File: src/rtl/pc_stack_unit.sv
`default_nettype none
// ============================================================================
//  Module      : pc_stack_unit
//  Description : Program counter with increment, skip, jump, call/return
//                through a hardware return stack, and sticky overflow and
//                underflow reporting. Advances once per enabled cycle.
//  Revision    : 1.0 - initial release
// ============================================================================
module pc_stack_unit #(
    parameter int PC_WIDTH     = 11,
    parameter int STACK_DEPTH  = 8,
    parameter int RESET_VECTOR = 0,
    parameter int WRAP_STACK   = 1
) (
    input  logic                                 clk,
    input  logic                                 reset,
    input  logic                                 en,
    input  logic [2:0]                           op,
    input  logic [PC_WIDTH-1:0]                  target,
    input  logic                                 clr_flags,
    output logic [PC_WIDTH-1:0]                  counter,
    output logic [$clog2(STACK_DEPTH+1)-1:0]     depth,
    output logic                                 stack_full,
    output logic                                 stack_empty,
    output logic                                 overflow,
    output logic                                 underflow
);

    localparam int SP_W    = $clog2(STACK_DEPTH);
    localparam int DEPTH_W = $clog2(STACK_DEPTH+1);

    localparam logic [2:0] c_op_inc    = 3'd0;
    localparam logic [2:0] c_op_skip   = 3'd1;
    localparam logic [2:0] c_op_goto   = 3'd2;
    localparam logic [2:0] c_op_call   = 3'd3;
    localparam logic [2:0] c_op_return = 3'd4;
    localparam logic [2:0] c_op_hold   = 3'd5;

    localparam logic [PC_WIDTH-1:0] c_reset_pc  = PC_WIDTH'(RESET_VECTOR);
    localparam logic [SP_W-1:0]     c_sp_last   = SP_W'(STACK_DEPTH - 1);
    localparam logic [DEPTH_W-1:0]  c_depth_max = DEPTH_W'(STACK_DEPTH);

    logic [PC_WIDTH-1:0] counter_q,   counter_d;
    logic [SP_W-1:0]     sp_q,        sp_d;
    logic [DEPTH_W-1:0]  depth_q,     depth_d;
    logic                overflow_q,  overflow_d;
    logic                underflow_q, underflow_d;
    logic [PC_WIDTH-1:0] stk_q [STACK_DEPTH];
    logic [PC_WIDTH-1:0] stk_d [STACK_DEPTH];

    logic [PC_WIDTH-1:0] w_pc_inc;
    logic [PC_WIDTH-1:0] w_pc_skip;
    logic [SP_W-1:0]     w_sp_inc;
    logic [SP_W-1:0]     w_sp_dec;
    logic [PC_WIDTH-1:0] w_pop_data;
    logic                w_full;
    logic                w_empty;

    // Successor PCs and circular pointer neighbours (explicit wrap so
    // non-power-of-two depths still cycle through exactly STACK_DEPTH slots).
    always_comb begin
        w_pc_inc   = counter_q + PC_WIDTH'(1);
        w_pc_skip  = counter_q + PC_WIDTH'(2);
        w_sp_inc   = (sp_q == c_sp_last) ? '0 : sp_q + SP_W'(1);
        w_sp_dec   = (sp_q == '0) ? c_sp_last : sp_q - SP_W'(1);
        w_pop_data = stk_q[w_sp_dec];
        w_full     = (depth_q == c_depth_max);
        w_empty    = (depth_q == '0);
    end

    // Next-state decode: flag clear is applied first so a same-edge set wins.
    always_comb begin
        counter_d   = counter_q;
        sp_d        = sp_q;
        depth_d     = depth_q;
        stk_d       = stk_q;
        overflow_d  = overflow_q  & ~clr_flags;
        underflow_d = underflow_q & ~clr_flags;

        if (en) begin
            case (op)
                c_op_skip: counter_d = w_pc_skip;
                c_op_goto: counter_d = target;
                c_op_hold: counter_d = counter_q;
                c_op_call: begin
                    counter_d = target;
                    if (!w_full) begin
                        stk_d[sp_q] = w_pc_inc;
                        sp_d        = w_sp_inc;
                        depth_d     = depth_q + DEPTH_W'(1);
                    end else begin
                        overflow_d = 1'b1;
                        // Circular stack overwrites the oldest entry; the
                        // guarded stack drops the push but still jumps.
                        if (WRAP_STACK != 0) begin
                            stk_d[sp_q] = w_pc_inc;
                            sp_d        = w_sp_inc;
                        end
                    end
                end
                c_op_return: begin
                    if (!w_empty) begin
                        counter_d = w_pop_data;
                        sp_d      = w_sp_dec;
                        depth_d   = depth_q - DEPTH_W'(1);
                    end else begin
                        underflow_d = 1'b1;
                        // Circular stack returns the stale entry below sp;
                        // the guarded stack degrades to a plain increment.
                        if (WRAP_STACK != 0) begin
                            counter_d = w_pop_data;
                            sp_d      = w_sp_dec;
                        end else begin
                            counter_d = w_pc_inc;
                        end
                    end
                end
                default: counter_d = w_pc_inc;
            endcase
        end
    end

    // State registers; reset discards any operation on the same edge.
    always_ff @(posedge clk) begin
        if (reset) begin
            counter_q   <= c_reset_pc;
            sp_q        <= '0;
            depth_q     <= '0;
            overflow_q  <= 1'b0;
            underflow_q <= 1'b0;
            for (int i = 0; i < STACK_DEPTH; i++) begin
                stk_q[i] <= '0;
            end
        end else begin
            counter_q   <= counter_d;
            sp_q        <= sp_d;
            depth_q     <= depth_d;
            overflow_q  <= overflow_d;
            underflow_q <= underflow_d;
            stk_q       <= stk_d;
        end
    end

    // Outputs straight from registers; full/empty decode from depth only.
    always_comb begin
        counter     = counter_q;
        depth       = depth_q;
        overflow    = overflow_q;
        underflow   = underflow_q;
        stack_full  = w_full;
        stack_empty = w_empty;
    end

endmodule
`default_nettype wire

File: config.mk
export PLATFORM = asap7
export DESIGN_NAME = pc_stack_unit
export DESIGN_NICKNAME = d
export VERILOG_FILES = /design/src/rtl/pc_stack_unit.sv
export SDC_FILE = /design/constraint.sdc
export NUM_CORES = 1
export LEC_CHECK = 0
export BUFFER_PORTS_ARGS = -buffer_cell BUFx2_ASAP7_75t_R
export CAP_MARGIN = 20
export CORE_MARGIN = 0.75
export CORE_UTILIZATION = 60
export CORNER = TC
export DETAILED_ROUTE_END_ITERATION = 10
export GPL_ROUTABILITY_DRIVEN = 0
export HOLD_SLACK_MARGIN = 6.0
export PLACE_DENSITY_LB_ADDON = 0.25
export SLEW_MARGIN = 20
export SYNTH_ARGS = -nofsm -noshare
export SYNTH_HDL_FRONTEND = slang
export SYNTH_SLANG_ARGS = --single-unit
File: constraint.sdc
# times in ps, capacitances in fF
create_clock -name clk -period 441 [get_ports clk]
set_clock_uncertainty 20 [all_clocks]
set_input_delay 66.15 -clock clk [delete_from_list [all_inputs] [get_ports clk]]
set_output_delay 66.15 -clock clk [all_outputs]
set_load 0.5 [all_outputs]
==> results of run 1 <==
cells in the final DEF (no fill, tap or decap), drive strengths merged, types with 3 or more instances in the layout:
cell type / n
OR5: 4
OR2: 4
OAI21: 11
AO32: 8
AND2: 11
XNOR2: 16
DFFHQN: 108
AND3: 11
OA21: 5
BUF: 68
AO21: 31
OR4: 10
AO221: 4
OA211: 157
NAND2: 135
AO31: 3
OR3: 20
XOR2: 3
INV: 71
area by class of cell:
class                      count  area share, %
clock buffer                  14           2.16
clock inverter                 2          0.258
inverter                      69           3.37
multi-input combinational    444           51.8
sequential                   108           34.8
tap                           88           2.84
timing repair buffer          54           4.74
metal layers:
metal	track usage [%]	wire [um]	vias to the layer above
M1	-	-	2403
M2	30.0	672	3429
M3	21.6	801	459
M4	2.55	207	44
M5	2.76	29	0
M6	0	0	0
M7	0	0	-
registers in the layout, indices dropped and copies added (netlist names):
| signal | flops |
|---|---|
| counter | 11 |
| depth | 4 |
| overflow | 1 |
| sp_q | 3 |
| stk_q | 88 |
| underflow | 1 |
critical path: cells and delay by family, from the launching register on:
kind / cells / cell delay, ps
simple gates: 2 / 141
xor+xnor: 1 / 44
flops: 1 / 87
compound gates: 2 / 75
kinds of logic after synthesis:
| family | share of synthesized area (%) |
|---|---|
| AND/OR/NAND/NOR | 20.9 |
| AO/OA/AOI/OAI | 29.7 |
| flip-flops | 36.6 |
| buffers and inverters | 8.94 |
| XOR/XNOR | 3.59 |
| adder cells (fa/ha/maj) | 0.237 |
final timing paths:
path                                 start  cells past startpoint         end
worst min register to register    depth[0]                      1    depth[0]
worst max-delay path            counter[1]                      5  counter[8]
worst max register to register  counter[1]                      5  counter[8]
worst min-delay path             clr_flags                      4   underflow
report_power, final:
group	leakage (uW)	total (uW)	switching [uW]	internal [uW]
sequential	0.0238	301	7.21	294
combinational	0.0612	79.3	44.7	34.5
clock	0.00292	188	99.8	88.0
stage by stage:
stage / total power [uW] / util (%) / instances / cell area, um2
finish: 569 / 63.8 / 779 / 90.5
global route: 582 / 63.8 / 779 / 90.5
CTS: 568 / 63.8 / 779 / 90.5
detailed placement: 392 / 62.2 / 761 / 88.2
global placement: 392 / 62.2 / 761 / 88.2
floorplan: 381 / - / 681 / 86.1
==> qor.yml, run 1 <==
synth.area.top_cells: "DFFHQNx1 (37%), OA211x2 (21%), NAND2x1 (14%)"
async_flop_share_pct: 0
layout-drive-gt1-share_pct: 39.1
num_vias: 6335
nFillCells: 727
yosysSeqAreaShare_pct: 36.6
core_um2: 142
crit_type: "register to register"
synthCells: 681
numCtsBuffers: 9
cts_hold_buf: 2
grtUsageTotal_pct: 11.6
hp-class: "primary input to register"
crit_path_start_kind: "register"
ctsResizeCount: 0
overflow: 0
regArea_um2: 31.5
htreeDepth: 3
die_w_um: 13.5
hold_violations: 0
slowest_delay_ps: 88
antenna_left: 0
drt_iter0_drc: 283
synth_top_area_share_pct: 36.6
n_antenna_cell: 0
layout.nets: 705
p_leak_uw: 0.0880
synth.cell_area_um2: 86.1
p_per_area_mw_per_mm2: 6280
reg2reg_slack_ps: 70
yosysMostFrequentCell: "OA211x2"
post-route-min-period_ps: 371
yosys-top-cells-count: "OA211x2 (157), NAND2x1 (135), DFFHQNx1 (108)"
max-cap-violations: 0
cp_max_fo: 12
syn-num-nets: 700
cp_slowest_cell: "OR5x1"
die_height_um: 13.5
setup_slack_ps: 70.0
routed_wirelength_um: 1710
die-area_um2: 182
ir_drop_v: 0.00184
synth_ff_type: "DFFHQNx1"
timing.setup.tns_ps: 0
rows: 44
ios: 37
start_util_pct: 60.7
yosysUniqueCellTypes: 31
cp.required_ps: 488
yosysWarningCount: 1
wl_per_cell_um: 2.20
crit_chain: "OR5x1, OR4x1, XNOR2x1, AO32x1, OA211x2"
whs_ps: 15.6
dp_hpwl_um: 1150
ys_seq_elements: 108
clockRootBuffer: "BUFx4"
multi_input_area_um2: 46.9
critPathCaptureType: "register"
drc: 0
grt_setup_unrepaired: "no"
place_ws_ps: 56.9
cts_max_path_buffers: 2
portBuffers: 36
cts_tree: "built"
dr.pass1.iters: 4
cts_setup_buffers: 0
postSynthAreaPerCell_um2: 0.126
yosys.area.top_type: "DFFHQNx1"
fmax_mhz: 2700
syn2layout_area_growth_pct: 5.13
arrival_ps: 418
timing.final.crit_share_pct: 84.1
setup_viol: 0
drt-vias-per-instance: 8.13
clk_pin_slew_ps: 32
max_slew.worst_pin.slew_ps: 184
grt_pass1_wl_um: 2700
grt_start_max_net_pins: 61
cts.sinks: 108
grt_pass1_vias: 5525
slew_violations: 0
clock_latency_ps: 69
outcome: "completed"
max-slew-margin-rel_pct: 42.6
No activity file was read; power rests on OpenSTA's default activity.
==> inputs of run 2 (changes only) <==
ABC_AREA = 1   (was not set)
CORE_UTILIZATION = 56   (was 60)
clock period = 340 ps   (was 441 ps; I/O delays follow)
==> run 2 against run 1 <==
Net effect: die area up 9.1%; hold slack worse by 1.7 ps; largest cell class unchanged; non-clock buffer count up 20; critical endpoint is now stk_q[65]; largest power group unchanged; clock power up 34%; synthesized area up 2.9%; sequential power up 30%; maximum frequency up 16%; clock-buffer cell count unchanged; synthesized cell count up 1.5%.
==> qor.yml, run 2 <==
grt_pass1_vias: 5762  # was 5525
cts_hold_buf: 9  # was 2
post-route-util_pct: 61.4  # was 63.8%
overflow: 0  # unchanged
rows: 46  # was 44
cts.sinks: 108  # unchanged
cp_max_fo: 12  # unchanged
setup_slack_ps: 19.4  # was 70.0 ps
yosysSeqAreaShare_pct: 35.6  # was 36.6%
start_util_pct: 56.9  # was 60.7%
num_vias: 6309  # was 6335
grtUsageTotal_pct: 11.9  # was 11.6%
portBuffers: 36  # unchanged
core_um2: 156  # was 142 um2
clockRootBuffer: "BUFx4"  # unchanged
largest_register_ffs: 88  # unchanged
total_power_uw: 774  # was 569 uW
fmax_mhz: 3120  # was 2700 MHz
die_height_um: 14.1  # was 13.5 um
synth.area.top_cells: "DFFHQNx1 (36%), AOI21x1 (11%), OA21x2 (10%)"  # was DFFHQNx1 (37%), OA211x2 (21%), NAND2x1 (14%)
crit_path_start_kind: "register"  # unchanged
htreeDepth: 3  # unchanged
p_switching_uw: 224  # was 152 uW
max_slew.worst_pin.slew_ps: 171  # was 184 ps
timing.final.crit_share_pct: 94.3  # was 84.1%
setup_viol: 0  # unchanged
yosys-top-cells-count: "DFFHQNx1 (108), OA21x2 (87), AOI21x1 (84)"  # was OA211x2 (157), NAND2x1 (135), DFFHQNx1 (108)
n_antenna_cell: 0  # unchanged
layout_common_cells: "DFFHQNx1 (108), OA21x2 (87), AOI21x1 (84), INVx1 (80), AO21x1 (69)"  # was OA211x2 (157), NAND2x1 (135), DFFHQNx1 (107), INVx1 (67), BUFx2 (39)
dp_hpwl_um: 1390  # was 1150 um
layout.nets: 753  # was 705
drt_iter0_drc: 164  # was 283
drt-vias-per-instance: 7.59  # was 8.13
grt_start_max_net_pins: 65  # was 61
hp-class: "primary input to register"  # unchanged
startpoint: "sp_q[0]"  # was counter[1]
ios: 37  # unchanged
top_register: "stk_q"  # unchanged
grt_pass1_wl_um: 2920  # was 2700 um
p_per_area_mw_per_mm2: 8100  # was 6280 mW/mm2
cts_max_path_buffers: 2  # unchanged
place_ws_ps: 12.8  # was 56.9 ps
timing.setup.tns_ps: 0  # unchanged
crit_type: "register to register"  # unchanged
async_flop_share_pct: 0  # unchanged
ctsResizeCount: 0  # unchanged
synth_ff_type: "DFFHQNx1"  # unchanged
drc: 0  # unchanged
synth.cell_area_um2: 88.6  # was 86.1 um2
synth_top_area_share_pct: 35.6  # was 36.6%
hold_violations: 0  # unchanged
grt_setup_unrepaired: "no"  # unchanged
clk_pin_slew_ps: 31  # was 32 ps
arrival_ps: 354  # was 418 ps
postSynthAreaPerCell_um2: 0.128  # was 0.126 um2
max-slew-margin-rel_pct: 46.4  # was 42.6%
cts_setup_buffers: 0  # unchanged
numCtsBuffers: 9  # unchanged
slew_violations: 0  # unchanged
ys_seq_elements: 108  # unchanged
wl_per_cell_um: 2.26  # was 2.20 um
routed_wirelength_um: 1880  # was 1710 um
p_comb_share_pct: 17.1  # was 13.9%
max-cap-violations: 0  # unchanged
syn-num-nets: 710  # was 700
p_leak_uw: 0.0888  # was 0.0880 uW
post-route-min-period_ps: 321  # was 371 ps
yosysWarningCount: 1  # unchanged
syn2layout_area_growth_pct: 7.87  # was 5.13%
antenna_left: 0  # unchanged
layout-drive-gt1-share_pct: 31.8  # was 39.1%
netSwitchingFraction_pct: 28.9  # was 26.7%
intPower_uw: 549  # was 417 uW
dr.pass1.iters: 4  # unchanged
yosysMostFrequentCell: "DFFHQNx1"  # was OA211x2
synthCells: 691  # was 681
die-area_um2: 198  # was 182 um2
layout_commonest_cell: "DFFHQNx1"  # was OA211x2
outcome: "completed"  # unchanged
die_w_um: 14.1  # was 13.5 um
yosysUniqueCellTypes: 36  # was 31
worstHoldStart: "target[5]"  # was clr_flags
pwr-share-seq_pct: 50.5  # was 53.0%
clock_latency_ps: 69  # about the same
cts_tree: "built"  # unchanged
cp.required_ps: 373  # was 488 ps
worstReg2RegStart: "sp_q[0]"  # was counter[1]
yosys.area.top_type: "DFFHQNx1"  # unchanged
ir_drop_v: 0.00244  # was 0.00184 V
critPathCaptureType: "register"  # unchanged
p_clk_share_pct: 32.5  # was 33.0%
==> run 2: cell count changes after synthesis, moves of 12 or more <==
cell and delta:
AO21x1 +38, AOI21x1 +82, BUFx2 -36, INVx1 +12, INVx2 +12, NAND2x1 -107
NOR2x1 +27, OA211x2 -157, OA21x2 +82, OAI22x1 +15, XNOR2x2 -12
==> run 2: worst max-delay path, stage by stage, from the launching register on <==
cell and delay (ps):
DFFHQNx1 92, INVx3 35, NOR2x2 26, AND3x1 32, INVx1 42, AO21x1 40
AOI21x1 13
==> run 2: cells by family after synthesis <==
group / Yosys count / share of synthesized area, %
simple gates: 131 / 15.1
compound gates: 301 / 37.3
fa+ha+maj: 1 / 0.230
flops: 108 / 35.6
buf+inv: 139 / 9.80
xor+xnor: 11 / 1.99
==> run 2: final timing paths <==
kind                              endpoint  slack (ps)  depth (start not counted)
worst min-delay path            counter[5]          14                          6
worst min register to register   stk_q[47]          35                          1
worst max register to register   stk_q[65]          19                          6
worst max-delay path             stk_q[65]          19                          6
==> run 2: final cells by class <==
class | count | area (um2)
Clock inverter | 2 | 0.423
Tap cell | 92 | 2.68
Timing Repair Buffer | 74 | 5.92
Sequential cell | 108 | 31.5
Clock buffer | 14 | 2.06
Multi-Input combinational cell | 444 | 48.4
Fill cell | 809 | 60.1
Inverter | 97 | 4.56
==> run 2: layer usage <==
layer	global-route usage, %	vias to the layer above	wire (um)
M1	-	2426	-
M2	26.8	3471	693
M3	25.1	379	959
M4	3.13	33	197
M5	2.49	0	27
M6	0	0	0
M7	0	-	0
==> run 2: power groups by stage <==
stage / combinational [uW] / clock [uW] / sequential [uW]
6_report: 132 / 251 / 390
5_1_grt: 137 / 262 / 391
4_1_cts: 131 / 252 / 390
3_5_place_dp: 129 / 0 / 407
3_3_place_gp: 128 / 0 / 407
2_1_floorplan: 106 / 0 / 405
==> run 2: through the flow <==
stage          instances  instance area [um2]  hold slack, ps
4_1_cts              830                 95.5            6.25
3_5_place_dp         805                 92.3            35.5
3_3_place_gp         805                 92.3            35.5
6_report             831                 95.5            13.9
2_1_floorplan        691                 88.6            33.5
5_1_grt              831                 95.5            13.6
==> inputs of run 3 (changes only) <==
ABC_AREA = not set   (was 1)
CORE_UTILIZATION = 60   (was 56)
HOLD_SLACK_MARGIN = 15.0   (was 6.0)
clock period = 317 ps   (was 340 ps; I/O delays follow)
==> run 3 against run 2 <==
Net effect: the run now ends with setup timing unresolved; worst setup slack worse by 26 ps; critical endpoint is now counter[6]; register-to-register slack lost 26 ps; final cell count decreased by 2.6%; non-clock buffer count up 9; routed wire length down 3.7%; design area fell by 1.5%; critical path depth did not move; hold slack gained 7.4 ps; total power is 3.5% higher; utilization grew 5.0 points.
==> qor.yml, run 3 (synthesized netlist as in run 1, its figures left out) <==
p_switching_uw: 214  # was 224 uW
layout.nets: 735  # was 753
max-cap-violations: 0  # unchanged
core_um2: 142  # was 156 um2
largest_register_ffs: 88  # unchanged
cts.sinks: 108  # unchanged
n_antenna_cell: 0  # unchanged
clk_pin_slew_ps: 32  # was 31 ps
hold_end: "overflow"  # was counter[5]
p_comb_share_pct: 16.0  # was 17.1%
hold_path_depth: 4  # was 6
ir_drop_v: 0.00286  # was 0.00244 V
intPower_uw: 587  # was 549 uW
whs_ps: 21.3  # was 13.9 ps
die_w_um: 13.5  # was 14.1 um
worstHoldStart: "en"  # was target[5]
route.m4.wl_um: 200  # was 197 um
m3WireLength_um: 881  # was 959 um
setup_viol: 3  # was 0
timing.final.crit_share_pct: 102  # was 94.3%
die-area_um2: 182  # was 198 um2
hp-class: "primary input to register"  # unchanged
cp_max_fo: 55  # was 12
worstReg2RegEnd: "counter[6]"  # was stk_q[65]
post-route-min-period_ps: 323  # was 321 ps
ios: 37  # unchanged
wl_per_cell_um: 2.24  # was 2.26 um
htreeDepth: 3  # unchanged
crit_chain: "BUFx6f, BUFx24, OA211x2, OA211x2, OR3x1, OA211x2"  # was INVx3, NOR2x2, AND3x1, INVx1, AO21x1, AOI21x1
final_cell_count_no_fill: 809  # was 831
grt_pass1_vias: 5711  # was 5762
antenna_left: 0  # unchanged
crit_type: "register to register"  # unchanged
drt_iter0_drc: 266  # was 164
dp.cells: 783  # was 805
violations: "setup timing"
grt_start_max_net_pins: 73  # was 65
p_clk_share_pct: 32.1  # was 32.5%
clock_latency_ps: 69  # about the same
routed_wirelength_um: 1810  # was 1880 um
crit_top_cell: "OA211x2"
dr.pass1.iters: 6  # was 4
crit_path_start_kind: "register"  # unchanged
portBuffers: 36  # unchanged
clockRootBuffer: "BUFx4"  # unchanged
arrival_ps: 369  # was 354 ps
die_height_um: 13.5  # was 14.1 um
netSwitchingFraction_pct: 26.7  # was 28.9%
p_per_area_mw_per_mm2: 8510  # was 8100 mW/mm2
worstReg2RegStart: "sp_q[0]"  # unchanged
outcome: "complete, but fails checks"  # was completed
reg2reg_slack_ps: -6  # was 19 ps
max-slew-margin-rel_pct: 69.4  # was 46.4%
grtUsageTotal_pct: 12.4  # was 11.9%
cp_slowest_cell: "DFFHQNx3"  # was DFFHQNx1
max_slew.worst_pin.slew_ps: 98.0  # was 171 ps
slew_violations: 0  # unchanged
setup_slack_ps: -6.39  # was 19.4 ps
cp.required_ps: 362  # was 373 ps
numCtsBuffers: 9  # unchanged
layout-drive-gt1-share_pct: 41.7  # was 31.8%
p_leak_uw: 0.0951  # was 0.0888 uW
hold_violations: 0  # unchanged
drc: 0  # unchanged
syn2layout_area_growth_pct: 9.26  # was 7.87%
crit_family: "compound AO/OA/AOI/OAI gates"  # was flip-flops
slowest_delay_ps: 82  # was 92 ps
top_register: "stk_q"  # unchanged
layout_commonest_cell: "OA211x2"  # was DFFHQNx1
start_util_pct: 60.7  # was 56.9%
critPathCaptureType: "register"  # unchanged
cts_max_path_buffers: 2  # unchanged
layout_common_cells: "OA211x2 (157), NAND2x1 (134), DFFHQNx1 (107), INVx1 (66), BUFx2 (42)"  # was DFFHQNx1 (108), OA21x2 (87), AOI21x1 (84), INVx1 (80), AO21x1 (69)
overflow: 0  # unchanged
rows: 44  # was 46
total_power_uw: 801  # was 774 uW
num_vias: 6434  # was 6309
wl_m2_um: 696  # was 693 um
cts_tree: "built"  # unchanged
crit_buf_inv: 2  # unchanged
fmax_mhz: 3090  # was 3120 MHz
pwr-share-seq_pct: 51.9  # was 50.5%
ff2ff_path_depth: 6  # unchanged
dp_hpwl_um: 1210  # was 1390 um
ctsResizeCount: 0  # unchanged
place_ws_ps: 10.4  # was 12.8 ps
drt-vias-per-instance: 7.95  # was 7.59
grt_pass1_wl_um: 2850  # was 2920 um
run 3: cell count changes in the layout (fill, tap and decap cells not counted), sizes merged, moves of 9 or more:
cell and delta:
AO21 -38, OR4 +9, OAI22 -15, AOI21 -82
OA211 +157, XNOR2 +16, AND3 -12, NOR2 -31
OR3 +10, OA21 -82, AOI22 -11, AO22 -11
NAND2 +98, INV -26
run 3: worst max-delay path by stage:
stage	start	endpoint	slack, ps	cells past startpoint
floorplan	op[1]	depth[2]	-5	9
detailed placement	counter[5]	stk_q[20]	10	5
finish	sp_q[0]	counter[6]	-6	6
CTS	counter[5]	stk_q[20]	10	5
global placement	counter[5]	stk_q[20]	13	5
global route	sp_q[0]	counter[5]	-0.3	6
run 3: cell type report:
cell class              instances  area [um2]
fillers                       722        47.7
multi-input cells             445        47.1
flip-flops and latches        108        31.5
repair buffers                 83        7.64
inverters                      69        3.06
well taps                      88        2.57
clock buffers                  13        1.88
clock inverters                 3       0.262
run 3: worst register-to-register path, stage delays in order, from the launching register on:
cell      delay (ps)
DFFHQNx3          82
BUFx6f            26
BUFx24            30
OA211x2           66
OA211x2           33
OR3x1             31
OA211x2           32
run 3: power by group through the flow:
stage                     Clock, uW  Combinational, uW  Sequential, uW
after floorplan                   0               98.6             432
after global placement            0                122             433
after detailed placement          0                123             434
after CTS                       257                124             416
after global routing            269                133             416
final                           257                128             416
run 3: routing by layer:
metal  global-route usage (%)  part of all wire (%)  vias up
M1                          -                     -     2461
M2                       30.4                    38     3483
M3                       24.2                    49      453
M4                       3.26                    11       37
M5                       2.53                   1.7        0
M6                          0                     0        0
M7                          0                     0        -
run 3: stage by stage:
stage	area (um2)	util (%)	setup TNS, ps
finish	94.1	66.4	-8.16
global route	94.1	66.4	-0.334
CTS	93.6	66.0	0
detailed placement	91.0	64.2	0
global placement	91.0	64.2	0
floorplan	86.2	-	-12.2
run 3: repair_timing:
action                                  4_1_cts  5_1_grt
setup buffers                                 0        3
endpoints found under the setup margin        0        5
hold buffers                                  6        0
endpoints found under the hold margin         5        0
